==> src/rtl/uart_link_pkg.sv <==
// rtl/uart_link_pkg.sv - shared types and helpers for the UART sample link.
// UART_LINK_HEADER_EN adds a header state and a third byte per frame.
package uart_link_pkg;

`ifdef UART_LINK_HEADER_EN
  localparam int BYTES_PER_SAMPLE = 3;
  typedef enum logic [1:0] {RX_HDR, RX_HI, RX_LO} rx_state_t;
`else
  localparam int BYTES_PER_SAMPLE = 2;
  typedef enum logic [1:0] {RX_HI, RX_LO} rx_state_t;
`endif

  localparam int BYTE_IDX_W = $clog2(BYTES_PER_SAMPLE);

  typedef enum logic [1:0] {TX_IDLE, TX_LOAD, TX_BUSY} tx_state_t;

  // Inter-byte gap in clock cycles; 64-bit math keeps large clocks from overflowing.
  function automatic int unsigned timeout_cycles(longint unsigned clk_hz,
                                                 longint unsigned baud,
                                                 longint unsigned chars);
    longint unsigned c;
    c = chars * 64'd10 * clk_hz / baud;
    return (c == 64'd0) ? 1 : 32'(c);
  endfunction

  function automatic int timeout_width(int unsigned cycles);
    return (cycles < 2) ? 1 : $clog2(cycles);
  endfunction

endpackage

==> src/rtl/uart_byte_tx_seq.sv <==
// rtl/uart_byte_tx_seq.sv - load/busy handshake with the UART transmitter for one byte.
// A start during the completing cycle chains straight into the next load.
module uart_byte_tx_seq
  import uart_link_pkg::*;
(
  input  logic       clk,
  input  logic       rst_n,
  input  logic       start,
  input  logic [7:0] byte_data,
  output logic       done,
  input  logic       uartTxReadyIn,
  output logic [7:0] uartTxDataOut,
  output logic       uartTxLoadOut
);

  tx_state_t  state, state_nxt;
  logic [7:0] data_q;
  logic       take;

  always_ff @(posedge clk or negedge rst_n) begin
    if (!rst_n) begin
      state  <= TX_IDLE;
      data_q <= 8'h00;
    end else begin
      state <= state_nxt;
      if (take) data_q <= byte_data;
    end
  end

  always_comb begin
    state_nxt = state;
    done      = 1'b0;
    take      = 1'b0;
    case (state)
      TX_IDLE: if (start) begin
        take      = 1'b1;
        state_nxt = TX_LOAD;
      end
      TX_LOAD: if (!uartTxReadyIn) state_nxt = TX_BUSY;
      TX_BUSY: if (uartTxReadyIn) begin
        done = 1'b1;
        if (start) begin
          take      = 1'b1;
          state_nxt = TX_LOAD;
        end else begin
          state_nxt = TX_IDLE;
        end
      end
      default: state_nxt = TX_IDLE;
    endcase
  end

  assign uartTxLoadOut = (state == TX_LOAD);
  assign uartTxDataOut = data_q;

endmodule

==> src/rtl/uart_sample_link.sv <==
// rtl/uart_sample_link.sv - carries 16-bit samples over byte-wide UART RX/TX, MSB first.
// UART_LINK_HEADER_EN prefixes every frame with HEADER_BYTE in both directions.
module uart_sample_link
  import uart_link_pkg::*;
#(
  parameter int          CLOCK_FREQUENCY  = 50_000_000,
  parameter int          BAUD_RATE        = 9600,
  parameter int          RX_TIMEOUT_BYTES = 4,
  parameter logic [7:0]  HEADER_BYTE      = 8'hA5
) (
  input  logic        clkIn,
  input  logic        nResetIn,
  input  logic        uartRxReadyIn,
  input  logic [7:0]  uartRxDataIn,
  input  logic        uartTxReadyIn,
  output logic [7:0]  uartTxDataOut,
  output logic        uartTxLoadOut,
  output logic [15:0] sampleOut,
  output logic        sampleValidOut,
  input  logic        sampleReadyIn,
  input  logic [15:0] resultIn,
  input  logic        resultValidIn,
  output logic        resultReadyOut,
  output logic [7:0]  overrunCountOut,
  output logic [7:0]  timeoutCountOut
);

  localparam int unsigned TIMEOUT = timeout_cycles(64'(CLOCK_FREQUENCY), 64'(BAUD_RATE),
                                                   64'(RX_TIMEOUT_BYTES));
  localparam int TW = timeout_width(TIMEOUT);
  localparam logic [TW-1:0] TMAX = TW'(TIMEOUT - 1);
  localparam logic [BYTE_IDX_W-1:0] LAST_IDX = BYTE_IDX_W'(BYTES_PER_SAMPLE - 1);
`ifdef UART_LINK_HEADER_EN
  localparam rx_state_t RX_START = RX_HDR;
`else
  localparam rx_state_t RX_START = RX_HI;
`endif

  rx_state_t     rx_state, rx_next;
  logic          rx_ready_q, byte_event, sample_done, timed_out, transfer;
  logic [7:0]    hi_q;
  logic [TW-1:0] timer_q;

  assign byte_event = uartRxReadyIn & ~rx_ready_q;
  assign transfer   = sampleValidOut & sampleReadyIn;

  always_ff @(posedge clkIn or negedge nResetIn) begin
    if (!nResetIn) rx_state <= RX_START;
    else           rx_state <= rx_next;
  end

  always_comb begin
    rx_next     = rx_state;
    sample_done = 1'b0;
    timed_out   = 1'b0;
    if (rx_state != RX_START && !byte_event && timer_q == TMAX) begin
      timed_out = 1'b1;
      rx_next   = RX_START;
    end else if (byte_event) begin
      case (rx_state)
`ifdef UART_LINK_HEADER_EN
        RX_HDR: if (uartRxDataIn == HEADER_BYTE) rx_next = RX_HI;
`endif
        RX_HI: rx_next = RX_LO;
        RX_LO: begin
          rx_next     = RX_START;
          sample_done = 1'b1;
        end
        default: rx_next = RX_START;
      endcase
    end
  end

  always_ff @(posedge clkIn or negedge nResetIn) begin
    if (!nResetIn) begin
      rx_ready_q      <= 1'b0;
      hi_q            <= 8'h00;
      timer_q         <= '0;
      sampleOut       <= 16'h0000;
      sampleValidOut  <= 1'b0;
      overrunCountOut <= 8'h00;
      timeoutCountOut <= 8'h00;
    end else begin
      rx_ready_q <= uartRxReadyIn;
      if (byte_event && rx_state == RX_HI) hi_q <= uartRxDataIn;
      if (byte_event)                 timer_q <= '0;
      else if (rx_state != RX_START)  timer_q <= timer_q + 1'b1;
      if (timed_out && timeoutCountOut != 8'hFF) timeoutCountOut <= timeoutCountOut + 8'd1;
      // A completing sample only displaces the held one if that one leaves this cycle.
      if (sample_done) begin
        if (!sampleValidOut || sampleReadyIn) begin
          sampleOut      <= {hi_q, uartRxDataIn};
          sampleValidOut <= 1'b1;
        end else if (overrunCountOut != 8'hFF) begin
          overrunCountOut <= overrunCountOut + 8'd1;
        end
      end else if (transfer) begin
        sampleValidOut <= 1'b0;
      end
    end
  end

  function automatic logic [7:0] frame_byte(input logic [15:0] word,
                                            input logic [BYTE_IDX_W-1:0] idx);
    logic [23:0] f;
    logic [1:0]  pos;
    f   = {HEADER_BYTE, word};
    pos = 2'(BYTES_PER_SAMPLE - 1) - 2'(idx);
    return f[{pos, 3'b000} +: 8];
  endfunction

  logic                  run_q, tx_active_q, capture, byte_done, more, start;
  logic [BYTE_IDX_W-1:0] idx_q;
  logic [15:0]           hold_q;
  logic [7:0]            start_byte;

  // run_q keeps resultReadyOut low while reset is asserted.
  assign resultReadyOut = run_q & ~tx_active_q;
  assign capture        = resultValidIn & resultReadyOut;
  assign more           = byte_done & (idx_q != LAST_IDX);
  assign start          = capture | more;
  assign start_byte     = capture ? frame_byte(resultIn, '0) : frame_byte(hold_q, idx_q + 1'b1);

  always_ff @(posedge clkIn or negedge nResetIn) begin
    if (!nResetIn) begin
      run_q       <= 1'b0;
      tx_active_q <= 1'b0;
      idx_q       <= '0;
      hold_q      <= 16'h0000;
    end else begin
      run_q <= 1'b1;
      if (capture) begin
        hold_q      <= resultIn;
        idx_q       <= '0;
        tx_active_q <= 1'b1;
      end else if (byte_done) begin
        if (more) idx_q <= idx_q + 1'b1;
        else      tx_active_q <= 1'b0;
      end
    end
  end

  uart_byte_tx_seq u_tx (
    .clk           (clkIn),
    .rst_n         (nResetIn),
    .start         (start),
    .byte_data     (start_byte),
    .done          (byte_done),
    .uartTxReadyIn (uartTxReadyIn),
    .uartTxDataOut (uartTxDataOut),
    .uartTxLoadOut (uartTxLoadOut)
  );

endmodule

==> config.mk <==
export PLATFORM = ihp-sg13g2
export DESIGN_NAME = uart_sample_link
export DESIGN_NICKNAME = d
export VERILOG_FILES = /design/src/rtl/uart_link_pkg.sv /design/src/rtl/uart_byte_tx_seq.sv /design/src/rtl/uart_sample_link.sv
export SDC_FILE = /design/constraint.sdc
export NUM_CORES = 1
export LEC_CHECK = 0
export BUFFER_PORTS_ARGS = -buffer_cell sg13g2_buf_2
export CAP_MARGIN = 40
export CORE_MARGIN = 24
export CORE_UTILIZATION = 46
export CTS_BUF_LIST = sg13g2_buf_8 sg13g2_buf_16
export DETAILED_ROUTE_END_ITERATION = 12
export GPL_ROUTABILITY_DRIVEN = 0
export PLACE_DENSITY = 0.78
export RECOVER_POWER = 25
export SLEW_MARGIN = 30
export SYNTH_ARGS = -nofsm -noshare
export SYNTH_HDL_FRONTEND = slang
export SYNTH_SLANG_ARGS = --single-unit
==> constraint.sdc <==
create_clock -name clkIn -period 2.4 [get_ports clkIn]
set_input_delay 0.48 -clock clkIn [delete_from_list [all_inputs] [get_ports clkIn]]
set_output_delay 0.48 -clock clkIn [all_outputs]
set_load 0.02 [all_outputs]
==> ihp-sg13g2_excerpts/config.mk <==
# From ihp-sg13g2/config.mk (excerpt)
# The design's config.mk overrides what is set with ?=.
export DONT_USE_CELLS += \
sg13g2_lgcp_1 \
sg13g2_sighold \
sg13g2_slgcp_1 \
sg13g2_dfrbp_2
export CORE_MARGIN ?= 17.5
export PLACE_DENSITY ?= 0.65
export MIN_ROUTING_LAYER    ?= Metal2
export MAX_ROUTING_LAYER    ?= Metal5
==> ihp-sg13g2_excerpts/tech.lef <==
# From ihp-sg13g2/lef/sg13g2_tech.lef (excerpt)
LAYER Metal1
  TYPE ROUTING ;
  DIRECTION HORIZONTAL ;
  PITCH 0.42 ;
  WIDTH 0.16 ;
END Metal1
LAYER Metal2
  TYPE ROUTING ;
  DIRECTION VERTICAL ;
  PITCH 0.48 ;
  WIDTH 0.20 ;
END Metal2
LAYER Metal3
  TYPE ROUTING ;
  DIRECTION HORIZONTAL ;
  PITCH 0.42 ;
  WIDTH 0.20 ;
END Metal3
LAYER Metal4
  TYPE ROUTING ;
  DIRECTION VERTICAL ;
  PITCH 0.48 ;
  WIDTH 0.20 ;
END Metal4
LAYER Metal5
  TYPE ROUTING ;
  DIRECTION HORIZONTAL ;
  PITCH 0.42 ;
  WIDTH 0.20 ;
END Metal5
# From ihp-sg13g2/lef/sg13g2_stdcell.lef (excerpt)
SITE CoreSite
  CLASS CORE ;
  SIZE 0.48 BY 3.78 ;
END CoreSite
==> ihp-sg13g2_excerpts/setRC.tcl <==
# From ihp-sg13g2/setRC.tcl (excerpt)
# kohm/um and pF/um, for estimates until the routed wires are extracted.
set_layer_rc -layer Metal2 -resistance 2.53519E-03 -capacitance 1.69121E-04
set_layer_rc -layer Metal3 -resistance 1.54329E-03 -capacitance 1.82832E-04
set_layer_rc -layer Metal4 -resistance 6.31424E-04 -capacitance 1.66454E-04
set_layer_rc -layer Metal5 -resistance 6.84051E-04 -capacitance 8.57431E-05
set_wire_rc -signal -resistance 2.07259E-03 -capacitance 1.73072E-04
set_wire_rc -clock -resistance 2.48603E-03 -capacitance 1.44812E-04
==> ihp-sg13g2_excerpts/cells.lib <==
/* Parts of the Liberty data used for synthesis and timing (excerpt, values as in the source).
   Cells: for some kinds of gate, the type with the most instances after synthesis of the first run.
   Some cells of the worst setup path after layout of the first run are included. Delay tables are
   given for some arcs of that path, cut to the rows and columns near its slews and loads. Of an
   arc's conditions, only those that set its delay on the path are kept. Further tables are
   examples, with their first few index points only. Everything else is left out. */
/* ihp-sg13g2/lib/sg13g2_stdcell_typ_1p20V_25C.lib */
library (sg13g2_stdcell_typ_1p20V_25C) {
  delay_model : table_lookup;
  capacitive_load_unit (1,pf);
  leakage_power_unit : "1pW";
  time_unit : "1ns";
  voltage_unit : "1V";
  nom_temperature : 25;
  nom_voltage : 1.2;
  operating_conditions (sg13g2_stdcell_typ_1p20V_25C) {
    process : 1;
    temperature : 25;
    voltage : 1.2;
  }
  lu_table_template (TIMING_DELAY_7x7ds1) {
    variable_1 : input_net_transition;
    variable_2 : total_output_net_capacitance;
  }
  power_lut_template (passive_POWER_7x1ds1) {
    variable_1 : input_transition_time;
  }
  cell (sg13g2_buf_1) {
    area : 7.2576;
    pin (X) {
      direction : "output";
      function : "A";
      max_capacitance : 0.3;
      timing () {
        related_pin : "A";
        timing_sense : positive_unate;
        timing_type : combinational;
        cell_rise (TIMING_DELAY_7x7ds1) {
          index_1 ("0.0186, 0.0966, 0.174");
          index_2 ("0.001, 0.0234, 0.039, 0.0648, 0.108");
          values ( \
            "0.0497009, 0.115315, 0.158891, 0.230819, 0.350969", \
            "0.0829743, 0.149228, 0.192875, 0.26469, 0.385024", \
            "0.103788, 0.170779, 0.214343, 0.286279, 0.406452" \
          );
        }
      }
    }
    pin (A) {
      direction : "input";
      capacitance : 0.00226339;
    }
  }
  cell (sg13g2_dfrbpq_1) {
    area : 48.9888;
    cell_leakage_power : 510.516;
    pin (Q) {
      direction : "output";
      function : "IQ";
      max_capacitance : 0.3;
    }
    pin (CLK) {
      direction : "input";
      capacitance : 0.00276968;
      internal_power () {
        rise_power (passive_POWER_7x1ds1) {
          index_1 ("0.0186, 0.0966");
          values ( \
            "0.0110468, 0.0106605" \
          );
        }
      }
    }
    pin (D) {
      direction : "input";
      capacitance : 0.00141962;
    }
    pin (RESET_B) {
      direction : "input";
      capacitance : 0.00508666;
    }
    ff (IQ,IQN) {
      clear : "RESET_B'";
      clocked_on : "CLK";
      next_state : "D";
    }
  }
  cell (sg13g2_mux2_1) {
    area : 18.144;
    cell_leakage_power : 246.339;
    pin (X) {
      direction : "output";
      function : "(!S*A0)+(S*A1)";
      max_capacitance : 0.3;
      timing () {
        related_pin : "S";
        timing_sense : negative_unate;
        timing_type : combinational;
        when : "(A0 * !A1)";
        cell_fall (TIMING_DELAY_7x7ds1) {
          index_1 ("0.174, 0.3294");
          index_2 ("0.001, 0.0234");
          values ( \
            "0.193266, 0.259153", \
            "0.223782, 0.289763" \
          );
        }
      }
    }
    pin (A0) {
      direction : "input";
      capacitance : 0.00278055;
    }
    pin (A1) {
      direction : "input";
      capacitance : 0.00288461;
    }
    pin (S) {
      direction : "input";
      capacitance : 0.00505031;
    }
  }
  cell (sg13g2_nand2_1) {
    area : 7.2576;
    cell_leakage_power : 81.2456;
    pin (Y) {
      direction : "output";
      function : "!(A*B)";
      max_capacitance : 0.3;
      timing () {
        related_pin : "B";
        timing_sense : negative_unate;
        timing_type : combinational;
        cell_fall (TIMING_DELAY_7x7ds1) {
          index_1 ("0.0966, 0.174, 0.3294");
          index_2 ("0.001, 0.0234, 0.039");
          values ( \
            "0.0596944, 0.16506, 0.229528", \
            "0.0739712, 0.196359, 0.264002", \
            "0.0923331, 0.247586, 0.323694" \
          );
        }
      }
    }
    pin (A) {
      direction : "input";
      capacitance : 0.00288593;
    }
    pin (B) {
      direction : "input";
      capacitance : 0.00297812;
    }
  }
  cell (sg13g2_nor2_1) {
    area : 7.2576;
    cell_leakage_power : 82.9235;
    pin (Y) {
      direction : "output";
      function : "!(A+B)";
      max_capacitance : 0.3;
    }
    pin (A) {
      direction : "input";
      capacitance : 0.00304068;
    }
    pin (B) {
      direction : "input";
      capacitance : 0.00291906;
    }
  }
  cell (sg13g2_nor2b_1) {
    area : 9.072;
    pin (Y) {
      direction : "output";
      function : "!(A+!B_N)";
      max_capacitance : 0.3;
      timing () {
        related_pin : "B_N";
        timing_sense : positive_unate;
        timing_type : combinational;
        cell_rise (TIMING_DELAY_7x7ds1) {
          index_1 ("0.0186, 0.0966, 0.174");
          index_2 ("0.0234, 0.039");
          values ( \
            "0.203199, 0.292994", \
            "0.236985, 0.327056", \
            "0.258726, 0.348764" \
          );
        }
      }
    }
    pin (A) {
      direction : "input";
      capacitance : 0.00292348;
    }
    pin (B_N) {
      direction : "input";
      capacitance : 0.00226593;
    }
  }
}
### Word level (Yosys, flattened, before mapping)

Cells that the tools add are included.

| word-level totals | value |
|---|---|
| flip-flop bits (word level) | 91 |
| input port bits | 30 |

| cells by class | value |
|---|---|
| equality and inequality tests | 11 |
| add/sub/neg operators | 5 |
| multiplexer cells | 29 |
| bitwise operators | 10 |
| reduce and logical (&&, ||, !) cells | 21 |
| shift-type cells | 1 |

Operator list:

| cell | count |
|---|---|
| $mux 18 | 2 |
| $shiftx 24x6->8 | 1 |
| $mux 1 | 19 |
| $add 18x1->18 const B | 1 |
| $eq 18x18->1 const B | 1 |
| $add 8x1->8 const B | 2 |
| $ne 8x8->1 const B | 2 |
| $reduce_bool 2->1 | 6 |
| $mux 2 | 5 |
| $mux 8 | 1 |
| $ne 2x2->1 const B | 4 |
| $reduce_and 2->1 | 4 |
| $pmux 2 s3 | 1 |
| $reduce_and 3->1 | 2 |
| $and 1x1->1 | 5 |
| $eq 2x1->1 const B | 2 |
| $logic_and 1x1->1 | 4 |
| $logic_not 2->1 | 2 |
| $not 1->1 | 4 |
| $eq 2x2->1 const B | 1 |
| $logic_not 1->1 | 2 |
| $ne 2x1->1 const B | 1 |
| $pmux 1 s2 | 1 |
| $sub 1x1->2 const A | 1 |
| other kinds (3) | 3 |

### Depth between registers and ports, before layout

Gate-level depths: netlist of the first run.

| depth | value |
|---|---|
| depth after elaboration | 8 |
| mapped depth | 7 |
| mapped depth without buffers | 5 |

### Cells and area by module

Synthesis of the first run repeated with hierarchy kept, for this count alone.

| second synthesis, totals | value |
|---|---|
| cell total of the unflattened synthesis | 327 |
| area, all modules | 7,128.8 µm² |

By module, submodules not included:

| module | cells each | times used | seq. area each (µm²) | area each (µm²) |
|---|---|---|---|---|
| uart_sample_link | 300 | 1 | 3,919.1 | 6,404.8 |
| uart_byte_tx_seq | 27 | 1 | 489.9 | 723.9 |

### Least setup slack after synthesis of the first run

No wires, ideal clock.

| timing | value |
|---|---|
| path type | in2reg |
| from | in uartRxReadyIn |
| to | reg sampleOut[0] |
| arrival | 1.167 ns |
| buffers on the path | 1 |
| stages | 5 |
| setup time | 0.122 ns |
| setup slack | 1.111 ns |
| cell sequence | nor2b_2 -> nand2_1 -> nor2_2 -> buf_2 -> mux2_1 |

| between the ends | value |
|---|---|
| longest elaborated chain between the ends | 6 |

Ends and longest elaborated chain:

| element | line | RTL |
|---|---|---|
| from (decl) | uart_sample_link.sv:13 | `input logic uartRxReadyIn,` |
| $and 1x1->1 * | uart_sample_link.sv:44 | `assign byte_event = uartRxReadyIn & ~rx_ready_q;` |
| $logic_not 1->1 | uart_sample_link.sv:56 | `if (rx_state != RX_START && !byte_event && timer_q == TMAX) begin` |
| $logic_and 1x1->1 (2 in a row) | uart_sample_link.sv:56 |  |
| $mux 1 * | uart_sample_link.sv:56 |  |
| $reduce_and 2->1 (no source line) * | - |  |
| to (signal assigned) | uart_sample_link.sv:92 | `sampleOut <= {hi_q, uartRxDataIn};` |
| to (decl) | uart_sample_link.sv:18 | `output logic [15:0] sampleOut,` |

Every way passes the cells marked *; elsewhere a longest branch is shown, timed or not.
A chain may end at the register's enable or synchronous reset.

### Final worst setup path of the first run

| timing | value |
|---|---|
| from | in uartRxReadyIn |
| to | reg sampleOut[4] |

The elaborated chain is that of the path after synthesis.

### Use of the excerpt's cells after synthesis of the first run

Instances and area:

| library cell | count | area (µm²) |
|---|---|---|
| dfrbpq_1 | 89 | 4,360.0 |
| mux2_1 | 42 | 762.0 |
| nor2_1 | 27 | 196.0 |
| nand2_1 | 24 | 174.2 |
| buf_1 | 4 | 29.0 |
| nor2b_1 | 3 | 27.2 |
| other types (25) | 134 | 1,455.1 |
| all cells | 323 | 7,003.6 |

### Slew, load and delay along the final worst setup path of the first run

Loads are pin plus wire capacitance. Wire resistance can move a delay away from a plain table lookup.

| launch | value |
|---|---|
| path type | in2reg |
| input arrival | 0.4800 ns |

Arcs:

| library cell | timing arc | transitions | input wire delay (ns) | slew at the input (ns) | fanout | output load (pF) | cell delay (ns) | arrival at the output (ns) |
|---|---|---|---|---|---|---|---|---|
| buf_1 | A -> X | rise -> rise | 0.0000 | 0.0001 | 3 | 0.0097 | 0.0672 | 0.5472 |
| nor2b_1 | B_N -> Y | rise -> rise | 0.0001 | 0.0473 | 7 | 0.0309 | 0.2583 | 0.8056 |
| nand2_1 | B -> Y | rise -> fall | 0.0005 | 0.2646 | 2 | 0.0105 | 0.1449 | 0.9511 |
| nor2_2 | B -> Y | fall -> rise | 0.0001 | 0.0990 | 5 | 0.0315 | 0.1581 | 1.1092 |
| buf_1 | A -> X | rise -> rise | 0.0006 | 0.1482 | 5 | 0.0267 | 0.1726 | 1.2825 |
| buf_1 | A -> X | rise -> rise | 0.0001 | 0.1152 | 8 | 0.0511 | 0.2312 | 1.5138 |
| mux2_1 | S -> X | rise -> fall | 0.0001 | 0.2125 | 1 | 0.0069 | 0.2181 | 1.7321 |

| at the end point | value |
|---|---|
| arrival | 1.7322 ns |
| required time | 2.5659 ns |
| setup slack | 0.8337 ns |

==> results.ini, run 1 <==
[detailed_routing]
wire_per_inst_um = 27.0
drtPass1Iterations = 4
dr_wl_metal4_um = 73
via_per_inst = 5.97
wl_mm = 11.7
vias = 2593
detail_route.iter0.violations = 110
wl_metal3_mm = 5.16
drc = 0
wirelength_metal2_mm = 6.47
ant_nets = 0

[clock_network]
cts.clk_slew.worst_paths_ns = 0.03
ctsHoldBuffers = 0
cts_buffer_depth = 2
clock_latency_ns = 0.29
ctsRootBufferMaster = buf_8
cts_setup_buffers = 0
cts_sinks = 89
ctsResizeCount = 0
numCtsBuffers = 17
htree_num_levels = 4
cts_tree = done

[sta]
hold_viol_final = 0
skew_ns = 0.00435
rsz0062_at_grt = false
timing.fmax_ghz = 0.638
relSlewSlack_pct = 88.5
fanout_violations = 1
drv_slew = 0
post-route-period-util_pct = 65.3
post-route-min-period_ns = 1.57
whs_ns = 0.287
fin_setup_tns_ns = 0
finalSetupViolations = 0
worst_slew_pin_slew_ns = 0.288

[floorplanning]
num_rows = 31
core_sq_mm = 0.0145
dieArea_sq_mm = 0.0294
tap_cells = 0
die_y_um = 171
ios = 73
die_w_um = 171
initial_core_util_pct = 48.4

[cells_and_area]
drive_gt1_share_pct = 21.2
fin_nets = 459
num-fill-cells = 725
area_delta_synth_final_pct = 21.5
antennaDiodeCount = 0

[yosys]
synthFlopType = dfrbpq_1
yosys.area.top_type_share_pct = 62.3
ys_seq_area_share_pct = 62.3
synth_nets = 353
synth_area_sq_mm = 0.00700
synth_cells = 323
synth_area_leaders = dfrbpq_1, mux2_1, xnor2_1
synth-seq-cells = 89
ys_types = 31
yosysTopAreaCell = dfrbpq_1
syn_area_per_cell_sq_um = 21.7
yosysWarnings = 1

[power]
peakVddDrop_v = 0.00870
power_density_mw_per_mm2 = 584
p_leak_nw = 431

[setup_path]
arrival_ns = 1.73
path_max_fanout = 8
cp-end-kind = flip-flop
cp-start-kind = input port
crit_required_ns = 2.57
regToRegSetupSlack_ns = 0.96
crit_type = in -> reg

[run]
maxCapViolations = 0

[global_route]
grt_antenna_before_repair = 0
grt.total_usage_pct = 5.55
first_global_vias = 2763
grt_pass1_wl_mm = 18.4
grt_start_max_net_pins = 17
grt_remaining_overflow = 0

[status]
violations = fanout limit
outcome = finished, violations left

[placed_design]
hpwl_mm = 9.10
port_buffers = 72

[worst_hold_path]
hp-class = reg -> reg

-- where the power goes --
part           switching [mW]  internal, mW  total, mW
combinational           0.374         0.390      0.764
clock                   0.449          1.00       1.45
sequential              0.176          2.58       2.75
total                   0.999          3.97       4.97
-- per-stage QoR --
| step | power, mW | util [%] | cell area, sq um | instances | worst slack [ns] |
|---|---|---|---|---|---|
| 6_report | 4.97 | 58.9 | 8510 | 434 | 0.834 |
| 2_1_floorplan | 3.22 | - | 7000 | 323 | 1.11 |
| 4_1_cts | 5.01 | 59.0 | 8520 | 434 | 0.971 |
| 3_5_place_dp | 3.55 | 53.5 | 7740 | 410 | 0.685 |
| 5_1_grt | 5.17 | 58.9 | 8510 | 434 | 0.732 |
| 3_3_place_gp | 3.51 | 53.5 | 7740 | 410 | 0.752 |
-- cell families (layout without fill, tap and decap cells) --
family | after synthesis | after routing | synth area share [%]
simple gates | 107 | 107 | 13.8
mux | 42 | 42 | 10.9
compound gates | 31 | 31 | 4.30
xor+xnor | 29 | 29 | 6.01
buf+inv | 24 | 135 | 2.62
other cells | 1 | 1 | 0.104
flops | 89 | 89 | 62.3
-- cell type report --
| cell class | count | area [sq um] | share of cell area (%) |
|---|---|---|---|
| Timing Repair Buffer | 98 | 838 | 9.85 |
| Sequential cell | 89 | 4360 | 51.2 |
| Clock buffer | 17 | 749 | 8.81 |
| Clock inverter | 7 | 38.1 | 0.448 |
| Inverter | 13 | 70.8 | 0.832 |
| Tie cell | 1 | 7.26 | 0.0853 |
| Multi-Input combinational cell | 209 | 2450 | 28.7 |
-- metal layers --
metal | global-route usage (%) | share of wire [%] | up-vias
Metal5 | 0 | 0 | -
Metal4 | 0 | 0.62 | 0
Metal3 | 8.88 | 44 | 22
Metal2 | 13.9 | 55 | 1185
Metal1 | - | - | 1386
-- worst max-delay path, stage by stage --
cell     delay (ns)
buf_1          0.07
nor2b_1        0.26
nand2_1        0.14
nor2_2         0.16
buf_1          0.17
buf_1          0.23
mux2_1         0.22
-- final timing paths --
check | cells after the start | endpoint | from
max | 7 | sampleOut[4] | uartRxReadyIn
max in group asynchronous | 4 | sampleOut[8] | nResetIn
min reg2reg | 1 | timeoutCountOut[5] | timeoutCountOut[5]
min | 1 | timeoutCountOut[5] | timeoutCountOut[5]
min in group asynchronous | 1 | timer_q[2] | nResetIn
max reg2reg | 6 | sampleOut[4] | rx_ready_q
-- cells in the mapped netlist, types with 7 or more instances --
library cell and n:
dfrbpq_1 89, mux2_1 42, nor2_1 27, nand2_1 24, xnor2_1 17, o21ai_1 15
inv_1 13, xor2_1 12, a21oi_1 11, nand4_1 10, nand3_1 8, and2_1 7
-- state kept, by name, indices dropped and copies added (netlist names), 2 cells and up --
name / count
u_tx.state: 2
overrunCountOut: 8
hold_q: 15
sampleOut: 16
u_tx.uartTxDataOut: 8
timeoutCountOut: 8
timer_q: 18
hi_q: 8
-- cell usage in the layout, fill, tap and decap left out, types with 3 or more instances in the layout --
cell and count:
dfrbpq_1 89, buf_2 70, mux2_1 42, buf_1 28, nor2_1 27, nand2_1 24, inv_1 20, xnor2_1 17
buf_16 16, o21ai_1 15, xor2_1 12, a21oi_1 11, nand4_1 10, nand3_1 8, and2_1 7, nor2b_1 5
nand2b_1 5, nor3_1 5, a21o_1 4, or2_1 3
Note: power is estimated with default switching activity, not from simulation.
==> inputs of run 2 (changes only) <==
- ABC_AREA: not set -> 1
- clock period: 2.4 -> 1.55 ns (I/O delays scaled with it)
==> results.ini, run 2 <==
[status]
outcome = finished, violations left  ; unchanged
violations = fanout limit  ; unchanged

[clock_network]
cts_tree = done  ; unchanged
htree_num_levels = 4  ; unchanged
cts.clk_slew.worst_paths_ns = 0.03  ; about the same
numCtsBuffers = 17  ; unchanged
cts_sinks = 89  ; unchanged
ctsRootBufferMaster = buf_8  ; unchanged
cts_setup_buffers = 0  ; unchanged
cts_buffer_depth = 2  ; unchanged
clock_latency_ns = 0.29  ; about the same

[yosys]
yosysWarnings = 1  ; unchanged
yosysTopAreaCell = dfrbpq_1  ; unchanged
synth_area_sq_mm = 0.00702  ; was 0.00700 sq mm
synth_cells = 381  ; was 323
synthFlopType = dfrbpq_1  ; unchanged
synth_mux_area_share_pct = 5.68  ; was 10.9%
synth_compound_area_share_pct = 8.50  ; was 4.30%
netlist_top_cells_count = dfrbpq_1, inv_1, nand2_1, nor2_1, o21ai_1  ; was dfrbpq_1, mux2_1, nor2_1, nand2_1, xnor2_1
ys_types = 30  ; was 31
synth_area_leaders = dfrbpq_1, mux2_1, nand2_1  ; was dfrbpq_1, mux2_1, xnor2_1
synth-seq-cells = 89  ; unchanged
yosys.area.top_type_share_pct = 62.1  ; was 62.3%
synth_comb_area_leader = simple AND/OR/NAND/NOR gates  ; unchanged
synth_nets = 411  ; was 353
synth.most_common_cell = dfrbpq_1  ; unchanged
syn_area_per_cell_sq_um = 18.4  ; was 21.7 sq um
ys_seq_area_share_pct = 62.1  ; was 62.3%
synth-simple-area-share_pct = 15.6  ; was 13.8%
synthXorXnorAreaFrac_pct = 2.48  ; was 6.01%

[floorplanning]
initial_core_util_pct = 47.1  ; was 48.4%
die_w_um = 172  ; was 171 um
core_sq_mm = 0.0149  ; was 0.0145 sq mm
ios = 73  ; unchanged
tap_cells = 0  ; unchanged
dieArea_sq_mm = 0.0294  ; about the same
die_y_um = 172  ; was 171 um
num_rows = 32  ; was 31

[cells_and_area]
final_common_cell = dfrbpq_1  ; unchanged
antennaDiodeCount = 0  ; unchanged
fin_nets = 537  ; was 459
final_cell_mix = dfrbpq_1, buf_2, inv_1, nand2_1, buf_1  ; was dfrbpq_1, buf_2, mux2_1, buf_1, nor2_1
final_area_sq_mm = 0.00869  ; was 0.00851 sq mm
largest_register_ffs = 18  ; unchanged
top_register = timer_q  ; unchanged
area_delta_synth_final_pct = 23.7  ; was 21.5%
drive_gt1_share_pct = 18.9  ; was 21.2%
reg.largest.list = timer_q: 18 flops, sampleOut: 16 flops, hold_q: 15 flops  ; unchanged

[setup_path]
ff2ff_path_depth = 11  ; was 6
cp-start-kind = flip-flop  ; was input port
cp-end-kind = flip-flop  ; unchanged
crit_required_ns = 1.71  ; was 2.57 ns
r2r_start = timeoutCountOut[0]  ; was rx_ready_q
crit_type = reg -> reg  ; was in -> reg
slowest_stage = dfrbpq_1  ; was nor2b_1
path_max_fanout = 8  ; unchanged
cp_num_buf_inv = 1  ; was 3
crit_chain = nand2_1, nor2_1, nand2_2, nor2b_1, nand2_1, nor2b_1, nand2_1, nand2_1, buf_2, nand2_1, o21ai_1  ; was buf_1, nor2b_1, nand2_1, nor2_2, buf_1, buf_1, mux2_1
arrival_ns = 1.51  ; was 1.73 ns
cpMostUsedCell = nand2_1  ; was buf_1
cp_top_family = simple AND/OR/NAND/NOR gates  ; unchanged
regToRegSetupSlack_ns = 0.20  ; was 0.96 ns
slowest_delay_ns = 0.22  ; was 0.26 ns
r2r_end = timeoutCountOut[3]  ; was sampleOut[4]

[detailed_routing]
wire_per_inst_um = 24.3  ; was 27.0 um
ant_nets = 0  ; unchanged
wl_mm = 12.4  ; was 11.7 mm
vias = 2897  ; was 2,593
drc = 0  ; unchanged
drtPass1Iterations = 4  ; unchanged
via_per_inst = 5.66  ; was 5.97
dr_wl_metal4_um = 172  ; was 73 um
detail_route.iter0.violations = 137  ; was 110
wl_metal3_mm = 5.26  ; was 5.16 mm
wirelength_metal2_mm = 7.00  ; was 6.47 mm

[placed_design]
placed_area_sq_mm = 0.00790  ; was 0.00774 sq mm
port_buffers = 72  ; unchanged
hpwl_mm = 9.87  ; was 9.10 mm

[global_route]
grt_start_max_net_pins = 17  ; unchanged
first_global_vias = 3002  ; was 2,763
grt.total_usage_pct = 5.82  ; was 5.55%
grt_antenna_before_repair = 0  ; unchanged
grt_remaining_overflow = 0  ; unchanged
grt_pass1_wl_mm = 19.4  ; was 18.4 mm

[sta]
timing.fmax_ghz = 0.742
skew_ns = 0.00512  ; was 0.00435 ns
post-route-min-period_ns = 1.35
post-route-period-util_pct = 87.0
hold_viol_final = 0  ; unchanged
fin_setup_tns_ns = 0  ; unchanged
relSlewSlack_pct = 90.2  ; was 88.5%
finalSetupViolations = 0  ; unchanged
rsz0062_at_grt = false  ; unchanged
drv_slew = 0  ; unchanged
worst_slew_pin_slew_ns = 0.246  ; was 0.288 ns
fanout_violations = 1  ; unchanged

[power]
p_leak_nw = 446  ; was 431 nW
peakVddDrop_v = 0.0148  ; was 0.00870 V
power_density_mw_per_mm2 = 862  ; was 584 mW/mm^2

[worst_hold_path]
hp-class = in -> reg  ; was reg -> reg
whs_path_depth = 1  ; unchanged
whs_endpoint = rx_ready_q  ; was timeoutCountOut[5]
min-delay-start = uartRxReadyIn  ; was timeoutCountOut[5]

[run]
maxCapViolations = 0  ; unchanged

-- run 2: cell count changes after synthesis, sizes merged, moves of 7 or more --
cell	before	now
a22oi	0	7
inv	13	52
mux2	42	22
nand2	24	53
nand4	10	3
nor3	6	18
o21ai	15	33
xnor2	17	10
xor2	12	2
-- run 2: timing repair --
action | CTS | global route
setup endpoints to repair | 0 | 5
resized for setup | 0 | 2
hold buffers | 0 | 0
-- run 2: worst max path at each step --
stage,cells after the start,startpoint,to
floorplan,11,timeoutCountOut[0],timeoutCountOut[4]
global placement,6,uartRxReadyIn,sampleOut[8]
detailed placement,11,timeoutCountOut[0],timeoutCountOut[3]
CTS,11,timeoutCountOut[0],timeoutCountOut[3]
global route,11,timeoutCountOut[1],timeoutCountOut[3]
finish,11,timeoutCountOut[0],timeoutCountOut[3]
-- run 2: routing by layer --
| metal | vias up | share of wire (%) | track usage (%) |
|---|---|---|---|
| Metal1 | 1574 | - | - |
| Metal2 | 1295 | 56 | 15.3 |
| Metal3 | 28 | 42 | 8.67 |
| Metal4 | 0 | 1.4 | 0.0926 |
| Metal5 | - | 0 | 0 |
-- run 2: final cells by class --
cell class	instances	area (sq um)
sequential	89	4360
tie	1	7.26
clock buffer	17	749
multi-input combinational	229	2270
clock inverter	7	38.1
fill	771	6230
timing repair buffer	117	980
inverter	52	285
-- run 2: kinds of logic after synthesis --
family,count (synthesis)
AOI/OAI and AO/OA,62
xor gates and xnor gates,12
buffers and inverters,62
DFF,89
muxes,22
other,1
and+or+nand+nor,133
-- run 2: metrics by stage --
stage	setup slack (ns)	instances	util (%)	power [mW]	hold WS, ns
after floorplan	0.312	381	-	4.78	0.262
after global placement	0.191	488	52.9	5.24	0.275
after detailed placement	0.150	488	52.9	5.29	0.281
after CTS	0.132	512	58.2	7.56	0.121
after global routing	0.00807	512	58.2	7.79	0.129
final	0.202	512	58.2	7.49	0.138
-- run 2: report_power, final --
group	switching (mW)	internal (mW)	total (mW)
Sequential	0.227	3.94	4.16
Combinational	0.587	0.485	1.07
Clock	0.700	1.56	2.26
Total	1.52	5.98	7.49
==> inputs of run 3 (changes only) <==
- CORE_UTILIZATION: 46 -> 41
- PLACE_DENSITY: 0.78 -> 0.72
==> results.ini, run 3 (synthesis gave the netlist of run 2 again) <==
[setup_path]
r2r_end = timeoutCountOut[5]  ; was timeoutCountOut[3]
crit_chain = nand2_1, nor2_1, nand2_2, nor2b_2, nand2_1, nor2b_1, nand2_1, nand2_1, buf_1, nand2_1, o21ai_1  ; was nand2_1, nor2_1, nand2_2, nor2b_1, nand2_1, nor2b_1, nand2_1, nand2_1, buf_2, nand2_1, o21ai_1
regToRegSetupSlack_ns = 0.22  ; was 0.20 ns
cpMostUsedCell = nand2_1  ; unchanged
endpoint = timeoutCountOut[5]  ; was timeoutCountOut[3]
crit_required_ns = 1.70  ; was 1.71 ns
slowest_stage = dfrbpq_1  ; unchanged
ff2ff_path_depth = 11  ; unchanged
startpoint = timeoutCountOut[0]  ; unchanged
slowest_delay_ns = 0.22  ; about the same
cp-end-kind = flip-flop  ; unchanged
path_max_fanout = 5  ; was 8
cp-start-kind = flip-flop  ; unchanged
r2r_start = timeoutCountOut[0]  ; unchanged
crit_cells = 11  ; unchanged
cp_top_family = simple AND/OR/NAND/NOR gates  ; unchanged
crit_type = reg -> reg  ; unchanged
arrival_ns = 1.49  ; was 1.51 ns
cp_num_buf_inv = 1  ; unchanged

[floorplanning]
die_y_um = 179  ; was 172 um
core_sq_mm = 0.0163  ; was 0.0149 sq mm
tap_cells = 0  ; unchanged
initial_core_util_pct = 43.1  ; was 47.1%
dieArea_sq_mm = 0.0320  ; was 0.0294 sq mm
ios = 73  ; unchanged
die_w_um = 179  ; was 172 um
num_rows = 33  ; was 32

[sta]
whs_ns = 0.135  ; was 0.138 ns
fin_setup_tns_ns = 0  ; unchanged
relSlewSlack_pct = 90.0  ; was 90.2%
timing.fmax_ghz = 0.749  ; was 0.742 GHz
hold_viol_final = 0  ; unchanged
skew_ns = 0.00577  ; was 0.00512 ns
finalSetupViolations = 0  ; unchanged
drv_slew = 0  ; unchanged
worst_slew_pin_slew_ns = 0.251  ; was 0.246 ns
post-route-period-util_pct = 86.1  ; was 87.0%
post-route-min-period_ns = 1.33  ; was 1.35 ns
fanout_violations = 1  ; unchanged

[power]
power_density_mw_per_mm2 = 858  ; was 862 mW/mm^2
power.total_mw = 7.46  ; was 7.49 mW
p_leak_nw = 534  ; was 446 nW
peakVddDrop_v = 0.00701  ; was 0.0148 V

[detailed_routing]
vias = 2856  ; was 2,897
via_per_inst = 5.59  ; was 5.66
detail_route.iter0.violations = 96  ; was 137
drtPass1Iterations = 4  ; unchanged
wl_mm = 12.4  ; about the same
wire_per_inst_um = 24.3  ; about the same
drc = 0  ; unchanged
ant_nets = 0  ; unchanged

[status]
violations = fanout limit  ; unchanged
outcome = finished, violations left  ; unchanged

[clock_network]
cts_sinks = 89  ; unchanged
cts.clk_slew.worst_paths_ns = 0.03  ; about the same
cts_setup_buffers = 0  ; unchanged
clock_latency_ns = 0.29  ; about the same
htree_num_levels = 4  ; unchanged
numCtsBuffers = 17  ; unchanged
cts_buffer_depth = 2  ; unchanged
ctsRootBufferMaster = buf_8  ; unchanged
cts_tree = done  ; unchanged

[cells_and_area]
fin_nets = 536  ; was 537
drive_gt1_share_pct = 19.4  ; was 18.9%
instances_no_fill = 511  ; was 512
antennaDiodeCount = 0  ; unchanged
num-fill-cells = 889  ; was 771
top_register = timer_q  ; unchanged
final_common_cell = dfrbpq_1  ; unchanged
reg.largest.list = timer_q: 18 flops, sampleOut: 16 flops, hold_q: 15 flops  ; unchanged
largest_register_ffs = 18  ; unchanged
final_util_pct = 53.3  ; was 58.2%
final_cell_mix = dfrbpq_1, buf_2, inv_1, nand2_1, buf_1  ; unchanged
area_delta_synth_final_pct = 23.7  ; about the same

[global_route]
first_global_vias = 3129  ; was 3,002
grt_pass1_wl_mm = 19.4  ; about the same
grt_remaining_overflow = 0  ; unchanged
grt_antenna_before_repair = 0  ; unchanged
grt.total_usage_pct = 5.34  ; was 5.82%
grt_start_max_net_pins = 17  ; unchanged

[worst_hold_path]
min-delay-start = uartRxReadyIn  ; unchanged
hp-class = in -> reg  ; unchanged

[placed_design]
hpwl_mm = 9.80  ; was 9.87 mm
dp_cells = 487  ; was 488
port_buffers = 72  ; unchanged

[run]
maxCapViolations = 0  ; unchanged

==> run 3: cell count changes in the layout (fill, tap and decap cells not counted) <==
cell,change
nor2b_2,+1
nor2b_1,-1
buf_2,+1
buf_1,-2
==> run 3: repair_timing <==
action | in CTS | in global routing
hold buffers | 0 | 0
setup endpoints to repair | 0 | 6
resized for setup | 0 | 3
==> run 3: worst min-delay path by stage <==
stage,endpoint,cells after the start,slack [ns]
after floorplan,timer_q[11],2,0.26
after global placement,timer_q[9],2,0.27
after detailed placement,timer_q[9],2,0.28
after CTS,rx_ready_q,1,0.12
after global routing,rx_ready_q,1,0.11
final,rx_ready_q,1,0.14
==> run 3: where the power goes <==
part           switching (mW)  total, mW  internal [mW]
Combinational           0.569       1.05          0.485
Sequential              0.225       4.16           3.94
Clock                   0.686       2.24           1.56
==> run 3: cell type report <==
type,instances,area [sq um],area share [%]
Clock buffer,17,749,8.63
Clock inverter,7,38.1,0.439
Inverter,52,285,3.28
Multi-Input combinational cell,229,2270,26.2
Sequential cell,89,4360,50.2
Tie cell,1,7.26,0.0835
Timing Repair Buffer,116,974,11.2
==> run 3: metal layers <==
layer	routed length [um]	track usage, %
Metal5	0	0
Metal4	136	0
Metal3	5370	8.68
Metal2	6880	13.2
==> run 3: metrics by stage <==
step	cell area [sq um]	setup WS (ns)
2_1_floorplan	7020	0.312
3_3_place_gp	7900	0.218
3_5_place_dp	7900	0.192
4_1_cts	8690	0.167
5_1_grt	8690	-0.0166
6_report	8690	0.215
